$ cat src/rtl/spi_master_ctrl_pkg.sv
// rtl/spi_master_ctrl_pkg.sv - state encodings and SPI mode constants for the SPI master
package spi_master_ctrl_pkg;

  localparam logic SPI_CPOL = 1'b0;
  localparam logic SPI_CPHA = 1'b0;

  typedef enum logic [2:0] {
    S_IDLE  = 3'd0,
    S_SETUP = 3'd1,
    S_SHIFT = 3'd2,
    S_GAP   = 3'd3,
    S_END   = 3'd4
  } state_t;

  // sclk level just after the edge on which miso is sampled
  function automatic logic sample_level(input logic cpol, input logic cpha);
    return ~(cpol ^ cpha);
  endfunction

endpackage

$ cat src/rtl/spi_master_ctrl_if.sv
// rtl/spi_master_ctrl_if.sv - parallel tx/rx word handshake between a client and the SPI master
interface spi_master_ctrl_if #(
  parameter int WIDTH = 8
);
  logic             tx_valid;
  logic             tx_ready;
  logic [WIDTH-1:0] tx_data;
  logic             tx_last;
  logic             rx_valid;
  logic [WIDTH-1:0] rx_data;

  modport master (
    output tx_valid, tx_data, tx_last,
    input  tx_ready, rx_valid, rx_data
  );

  modport slave (
    input  tx_valid, tx_data, tx_last,
    output tx_ready, rx_valid, rx_data
  );
endinterface

$ cat src/rtl/spi_shift_reg.sv
// rtl/spi_shift_reg.sv - full-duplex shift register: parallel load, MSB out, LSB in
module spi_shift_reg #(
  parameter int WIDTH = 8
) (
  input  logic             clk,
  input  logic             rstn,
  input  logic             load,
  input  logic [WIDTH-1:0] load_data,
  input  logic             shift_en,
  input  logic             shift_in,
  output logic [WIDTH-1:0] data
);

  always_ff @(posedge clk) begin
    if (!rstn) begin
      data <= '0;
    end else if (load) begin
      data <= load_data;
    end else if (shift_en) begin
      data <= {data[WIDTH-2:0], shift_in};
    end
  end

endmodule

$ cat src/rtl/spi_master_ctrl.sv
// rtl/spi_master_ctrl.sv - SPI mode-0 master sequencer with word handshake and multi-word frames
module spi_master_ctrl
  import spi_master_ctrl_pkg::*;
#(
  parameter int WIDTH   = 8,
  parameter int CLK_DIV = 2
) (
  input  logic              clk,
  input  logic              rstn,
  spi_master_ctrl_if.slave  bus,
  output logic              busy,
  output logic              cs_n,
  output logic              sclk,
  output logic              mosi,
  input  logic              miso
);

  localparam int              BW         = $clog2(WIDTH + 1);
  localparam int              DW         = $clog2(CLK_DIV + 1);
  localparam logic [DW-1:0]   DIV_LAST   = DW'(CLK_DIV - 1);
  localparam logic [BW-1:0]   BIT_LAST   = BW'(WIDTH);
  localparam logic            SAMPLE_LVL = sample_level(SPI_CPOL, SPI_CPHA);

  state_t           state;
  logic [DW-1:0]    div_cnt;
  logic [BW-1:0]    bit_cnt;
  logic             last_q;
  logic [WIDTH-1:0] sr_q;
  logic             accept;
  logic             tick;
  logic             sample_edge;

  assign accept      = bus.tx_valid & bus.tx_ready;
  assign tick        = (div_cnt == DIV_LAST);
  // The first sampling edge leaves SETUP; later ones come from SHIFT.
  assign sample_edge = tick && ((state == S_SETUP) || (state == S_SHIFT)) && (~sclk == SAMPLE_LVL);

  spi_shift_reg #(.WIDTH(WIDTH)) u_shift (
    .clk       (clk),
    .rstn      (rstn),
    .load      (accept),
    .load_data (bus.tx_data),
    .shift_en  (sample_edge),
    .shift_in  (miso),
    .data      (sr_q)
  );

  always_ff @(posedge clk) begin
    if (!rstn) begin
      state        <= S_IDLE;
      div_cnt      <= '0;
      bit_cnt      <= '0;
      last_q       <= 1'b0;
      cs_n         <= 1'b1;
      sclk         <= SPI_CPOL;
      mosi         <= 1'b0;
      busy         <= 1'b0;
      bus.tx_ready <= 1'b1;
      bus.rx_valid <= 1'b0;
      bus.rx_data  <= '0;
    end else begin
      bus.rx_valid <= 1'b0;
      case (state)
        S_IDLE, S_GAP: begin
          if (accept) begin
            state        <= S_SETUP;
            last_q       <= bus.tx_last;
            cs_n         <= 1'b0;
            mosi         <= bus.tx_data[WIDTH-1];
            busy         <= 1'b1;
            bus.tx_ready <= 1'b0;
            div_cnt      <= '0;
            bit_cnt      <= '0;
          end
        end
        S_SETUP: begin
          if (tick) begin
            state   <= S_SHIFT;
            sclk    <= ~sclk;
            bit_cnt <= bit_cnt + BW'(1);
            div_cnt <= '0;
          end else begin
            div_cnt <= div_cnt + DW'(1);
          end
        end
        S_SHIFT: begin
          if (tick) begin
            div_cnt <= '0;
            sclk    <= ~sclk;
            if (sample_edge) begin
              bit_cnt <= bit_cnt + BW'(1);
            end else if (bit_cnt == BIT_LAST) begin
              // Word complete: mosi keeps its final bit, sr_q already holds all miso bits.
              bus.rx_valid <= 1'b1;
              bus.rx_data  <= sr_q;
              bit_cnt      <= '0;
              bus.tx_ready <= ~last_q;
              state        <= last_q ? S_END : S_GAP;
            end else begin
              mosi <= sr_q[WIDTH-1];
            end
          end else begin
            div_cnt <= div_cnt + DW'(1);
          end
        end
        S_END: begin
          if (tick) begin
            state        <= S_IDLE;
            cs_n         <= 1'b1;
            busy         <= 1'b0;
            bus.tx_ready <= 1'b1;
            div_cnt      <= '0;
          end else begin
            div_cnt <= div_cnt + DW'(1);
          end
        end
        default: begin
          state <= S_IDLE;
        end
      endcase
    end
  end

endmodule
$ cat src/flat_wrapper.sv
// flat-port wrapper written by rule: the top's interface ports become plain ports
module spi_master_ctrl_flat import spi_master_ctrl_pkg::*;
#(
  parameter int WIDTH   = 8,
  parameter int CLK_DIV = 2
)
  (clk, rstn, busy, cs_n, sclk, mosi, miso, bus_tx_valid, bus_tx_data, bus_tx_last, bus_tx_ready, bus_rx_valid, bus_rx_data);
  spi_master_ctrl_if #(.WIDTH(WIDTH)) bus_i ();
  input  logic clk;
  input  logic rstn;
  output logic busy;
  output logic cs_n;
  output logic sclk;
  output logic mosi;
  input  logic miso;
  input wire logic [$bits(bus_i.tx_valid)-1:0] bus_tx_valid;
  input wire logic [$bits(bus_i.tx_data)-1:0] bus_tx_data;
  input wire logic [$bits(bus_i.tx_last)-1:0] bus_tx_last;
  output wire logic [$bits(bus_i.tx_ready)-1:0] bus_tx_ready;
  output wire logic [$bits(bus_i.rx_valid)-1:0] bus_rx_valid;
  output wire logic [$bits(bus_i.rx_data)-1:0] bus_rx_data;
  assign bus_i.tx_valid = bus_tx_valid;
  assign bus_i.tx_data = bus_tx_data;
  assign bus_i.tx_last = bus_tx_last;
  assign bus_tx_ready = bus_i.tx_ready;
  assign bus_rx_valid = bus_i.rx_valid;
  assign bus_rx_data = bus_i.rx_data;
  spi_master_ctrl #(.WIDTH(WIDTH), .CLK_DIV(CLK_DIV)) u_core (.clk(clk), .rstn(rstn), .bus(bus_i), .busy(busy), .cs_n(cs_n), .sclk(sclk), .mosi(mosi), .miso(miso));
endmodule
$ cat config.mk
export PLATFORM = asap7
export DESIGN_NAME = spi_master_ctrl_flat
export DESIGN_NICKNAME = d
export VERILOG_FILES = /design/src/rtl/spi_master_ctrl_pkg.sv /design/src/rtl/spi_master_ctrl_if.sv /design/src/rtl/spi_shift_reg.sv /design/src/rtl/spi_master_ctrl.sv /design/src/flat_wrapper.sv
export SDC_FILE = /design/constraint.sdc
export NUM_CORES = 1
export LEC_CHECK = 0
export BUFFER_PORTS_ARGS = -buffer_cell BUFx2_ASAP7_75t_R
export CORE_ASPECT_RATIO = 1.4
export CORE_MARGIN = 1.5
export CORE_UTILIZATION = 60
export CORNER = WC
export CTS_BUF_LIST = BUFx8_ASAP7_75t_R
export DETAILED_ROUTE_END_ITERATION = 8
export PLACE_DENSITY_LB_ADDON = 0.3
export SLEW_MARGIN = 20
export SYNTH_ARGS = -nofsm -noshare
export SYNTH_HDL_FRONTEND = slang
export SYNTH_SLANG_ARGS = --single-unit
$ cat constraint.sdc
# times in ps, capacitances in fF
create_clock -name clk -period 490 [get_ports clk]
set_input_delay 98 -clock clk [delete_from_list [all_inputs] [get_ports clk]]
set_output_delay 98 -clock clk [all_outputs]
set_load 5 [all_outputs]
Word-level counts from Yosys, hierarchy flattened:

Index checks and enable logic that the tools add are counted.

* flip-flop bits (word level): 32
* output and inout port bits: 14
* logic and storage cells: 93

* add/sub/neg operators: 2
* eq/ne operators: 14
* multiplexer cells: 35
* bitwise gates (word level): 7
* reductions and logical operators: 23

Operator list (count)
* two-way mux 3 bit: 7
* two-way mux 4 bit: 5
* two-way mux 8 bit: 2
* two-way mux 1 bit: 12
* one-hot mux 3 bit (4 select lines): 1
* one-hot mux 4 bit (3 select lines): 1
* AND reduction 6 bit: 2
* AND reduction 5 bit: 2
* != test 2 x 1 -> 1 bit, second input constant: 4
* nonzero test 2 bit: 4
* == test 3 x 2 -> 1 bit, second input constant: 2
* != test 2 bit, second input constant: 3
* inverter 1 bit: 6
* one-hot mux 1 bit (2 select lines): 3
* AND reduction 2 bit: 3
* nonzero test 3 bit: 2
* adder 4 x 1 -> 4 bit, second input constant: 1
* == test 4 bit, second input constant: 1
* two-way mux 2 bit: 2
* one-hot mux 2 bit (2 select lines): 1
* AND reduction 4 bit: 1
* OR reduction 2 bit: 2
* OR reduction 4 bit: 1
* == test 3 x 1 -> 1 bit, second input constant: 1
* other kinds (11): 12

Depth between registers and ports, before layout:

* depth in word-level cells: 7
* mapped depth: 9

Hierarchy:

A second synthesis with hierarchy kept.

* cell total of the unflattened synthesis: 227
* area, all modules: 27.075 µm²

By module, submodules not included
* spi_master_ctrl: times used 1, cells an instance 174, area an instance 20.806 µm², sequential area each 6.998 µm²
* spi_shift_reg: times used 1, cells an instance 53, area an instance 6.269 µm², sequential area each 2.333 µm²

Least setup slack after synthesis:

Ideal clock, no wire load.

* kind: register to register
* start point: reg u_core.state[0]
* end point: reg u_core.bit_cnt[3]
* library setup time: 27.3 ps
* arrival time: 426.5 ps
* data required time: 462.7 ps
* setup slack: 36.2 ps
* stages on the path, launching flop included: 9
* path buffers: 3
* path through: DFFHQNx1 -> BUFx6f -> XNOR2x1 -> OR5x1 -> BUFx6f -> AO32x1 -> AOI21x1 -> AO32x1 -> BUFx3

* word-level cells in the longest chain between the ends: 7
* elaborated cells on any way between the ends: 17

RTL lines
* from (decl): line spi_master_ctrl.sv:24 `state_t state;`
* from (signal assigned): line spi_master_ctrl.sv:98 `state <= last_q ? S_END : S_GAP;`
* == test 3 x 1 -> 1 bit / == test 3 x 2 -> 1 bit (equally long branches): line spi_master_ctrl.sv:36, spi_master_ctrl.sv:63
* logical OR 1 bit: line spi_master_ctrl.sv:36 `assign sample_edge = tick && ((state == S_SETUP) || (state == S_SHIFT)) && (~sclk == SAMPLE_LVL);`
* logical AND 1 bit (2 in a row): line spi_master_ctrl.sv:36
* two-way mux 4 bit: line spi_master_ctrl.sv:90 `if (sample_edge) begin`
* two-way mux 4 bit: line spi_master_ctrl.sv:87 `if (tick) begin`
* one-hot mux 4 bit (3 select lines): line spi_master_ctrl.sv:63 `case (state)`
* to (signal assigned): line spi_master_ctrl.sv:80 `bit_cnt <= bit_cnt + BW'(1);`
* to (signal assigned): line spi_master_ctrl.sv:91 `bit_cnt <= bit_cnt + BW'(1);`
* to (decl): line spi_master_ctrl.sv:26 `logic [BW-1:0] bit_cnt;`

Several ways; a longest one is shown, not always the timed one. The select of a mux whose other input is x is not followed.
A chain may end at the register's enable or synchronous reset.

Worst setup path in the final report:

* start point: reg u_core.state[1]
* end point: reg u_core.bit_cnt[3]

The elaborated chain is that of the path after synthesis.

==> qor.txt <==
TritonCTS Buffers: 5
P per Cell Area: 9000 nW/um^2
Synth unique cells: 27
Placer Congestion: 0.533
Total grt overflow: 0
Final Util: 68.0%
CP Max Fanout: 11
1st-iter DRT viols: 22
CP startpoint kind: flop
Logic gate share of total power: 46.2%
Seq pwr share: 33.6%
Largest net degree at the start of global routing: 26
Remaining DRCs: 0
Wire length of the first global-routing pass: 801 um
Most frequent CP cell: AO32x1
Die Width: 8.69 um
WL M2: 168 um
Worst Max-Slew Pin Slew: 119 ps
Setup Viol. Count Final: 0
WL/cell: 1.58 um
Worst-skew pair later-pin latency: 66 ps
Clock power frac: 20.2%
Inserted Diodes: 0
Initial core utilization: 61.3%
Root Driver: BUFx8
Syn Std Cell Area: 27.2 um^2
Hold buffer count at CTS: 0
Nets@finish: 258
Total negative setup slack: 0 ps
CTS tree: built
Outcome: complete, no violations
Die height: 11.0 um
Synth Instances: 233
DR pass1 iterations: 2
#FFs+latches synth: 32
Max-slew violations: 0
Slowest CP cell: DFFHQNx1
Hold Crit Class: input port to flop
Seq/Total Area, Yosys: 34.3%
Area grow syn2layout: 10.9%
Post-CTS setup buffer count: 0
Vias post-DR: 1960
Crit Path Category: flop to flop
Crit path DAT: 492 ps
Unrepaired setup endpoints after global routing: no
Clock Pin Slew Worst Setup and Hold Paths: 21 ps
Final cycle utilization of the critical path: 90.6%
R2R Path End: u_core.bit_cnt[3]$_SDFFE_PN0P_
Post-Syn Nets: 246
Reg2reg start: u_core.state[1]$_SDFFE_PN0P_
Worst Reg-to-Reg Cells: 6
WL final: 480 um
Max cap viols: 0
I/O pins: 27
# port buffers: 26
Internal cell power: 174 uW
# rows: 29
Slew margin rel.: 62.9%
Final ANT Viol Nets: 0
Number of global-route vias before repair: 1843
Worst EP required: 538 ps
Switching share of total power: 35.8%
DP HPWL: 370 um
M4 wire len: 34 um
Routed length on M3: 261 um
Fmax: 2250 MHz
R2R setup slack: 46 ps
Setup Skew: 2.92 ps
Final period demand of the worst path: 444 ps
DIE AREA: 95.3 um^2
H-tree depth: 2
Worst Setup EP: u_core.bit_cnt[3]$_SDFFE_PN0P_
FFs w/ async S/R, synth: 0%
Num Clock Sinks: 32
Final hold vios: 0
Critical-path cell list: BUFx2 -> XOR2x2 -> OR4x1 -> AO32x1 -> AOI21x1 -> AO32x1
GR Util All Layers: 6.26%
Top_reg_cell synth: DFFHQNx1
Mean post-synth cell area: 0.117 um^2
Clk buf depth: 2
Warnings, synthesis: 1
Peak supply drop: 4.96 mV
Layout cell share with drive strength beyond 1: 39.0%
Cts repair resizes: 0
Slowest stage delay, CP: 90 ps
Crit. End Element: flop
Core footprint: 44.4 um^2
Leakage power: 371 nW
Via density: 6.45
NetSw: 97.3 uW
Worst setup startpoint: u_core.state[1]$_SDFFE_PN0P_
[sequential cells by signal (all words and copies together), names as in the netlist, 2 cells and up]
| register | count |
|---|---|
| u_core.bus.rx_data | 8 |
| u_core.u_shift.data | 8 |
| u_core.bit_cnt | 4 |
| u_core.state | 3 |
| u_core.div_cnt | 2 |
[layer usage]
metal	vias up	global-route usage (%)	share of wire, %
M1	799	-	-
M2	1035	12.0	35
M3	102	14.0	54
M4	24	2.16	7.1
M5	0	1.90	3.1
M6	0	0	0
M7	-	0	0
[layout make-up]
cell class                 instances  area, um^2
fill                             249        14.2
multi-input combinational        136        13.9
sequential                        32        9.33
timing repair buffer              35        2.55
tap                               58        1.69
inverter                          35        1.53
clock buffer                       6        1.05
clock inverter                     2       0.117
[cells in the mapped netlist, types with 5 or more instances]
cell type  number  area share [%]
AND2x2          8             2.6
AND3x1          9             2.9
AO21x1         19             6.1
AOI21x1         5             2.1
BUFx2          21             5.6
BUFx3           7             2.3
DFFHQNx1       32              34
INVx1          35             5.6
NAND2x1        26             8.4
OA211x2        24              10
OA21x2         10             3.8
OR2x2           6             1.9
[worst min path at each step]
stage / startpoint / depth (start not counted) / slack (ps) / end
floorplan: u_core.busy$_SDFFE_PN0P_ / 2 / 101 / u_core.busy$_SDFFE_PN0P_
global placement: u_core.busy$_SDFFE_PN0P_ / 2 / 103 / u_core.busy$_SDFFE_PN0P_
detailed placement: u_core.busy$_SDFFE_PN0P_ / 2 / 105 / u_core.busy$_SDFFE_PN0P_
CTS: bus_tx_data[0] / 2 / 83 / u_core.u_shift.data[0]$_SDFFE_PN0P_
global route: bus_tx_data[0] / 2 / 82 / u_core.u_shift.data[0]$_SDFFE_PN0P_
finish: bus_tx_data[0] / 2 / 83 / u_core.u_shift.data[0]$_SDFFE_PN0P_
[logic make-up after synthesis]
logic type	after synthesis	synth area share, %
AOI/OAI and AO/OA	66	26.7
xor gates and xnor gates	3	1.82
DFF	32	34.3
buffers and inverters	65	14.6
and+or+nand+nor	67	22.6
[critical path: cells and delay by family, from the launching register on]
family	cells	cell delay, ps
AO/OA/AOI/OAI	3	154
XOR/XNOR	1	54
buffers and inverters	1	63
flip-flops	1	90
AND/OR/NAND/NOR	1	64
[power groups by stage]
stage                     registers [mW]  logic (mW)  clock network, mW
after floorplan                   0.0897       0.120                  0
after global placement            0.0932       0.123                  0
after detailed placement          0.0933       0.124                  0
after CTS                         0.0914       0.125             0.0552
after global routing              0.0922       0.131             0.0569
final                             0.0914       0.125             0.0549
[cells in the final DEF, fill, tap and decap left out, types with 3 or more instances in the layout]
master and n:
BUFx8 6, DFFHQNx1 32, OR3x1 3, OA211x2 24, AND2x2 8, AND4x1 4
OA21x2 10, NOR2x1 3, BUFx2 35, OR2x2 6, AND3x1 9, INVx1 35
AO21x1 19, AO32x1 4, OR4x1 3, NAND2x1 26, AOI21x1 5
[metrics by stage]
| step | worst slack (ps) | instance area, um^2 | std cells | power [mW] | hold WS [ps] |
|---|---|---|---|---|---|
| finish | 46.1 | 30.2 | 304 | 0.272 | 83.1 |
| global route | 35.1 | 30.2 | 304 | 0.280 | 82.3 |
| CTS | 48.0 | 30.2 | 304 | 0.271 | 82.8 |
| detailed placement | 46.1 | 29.0 | 296 | 0.218 | 105 |
| global placement | 46.8 | 29.0 | 296 | 0.217 | 103 |
| floorplan | 36.2 | 27.2 | 233 | 0.210 | 101 |
Note: power is estimated with default switching activity, not from simulation.
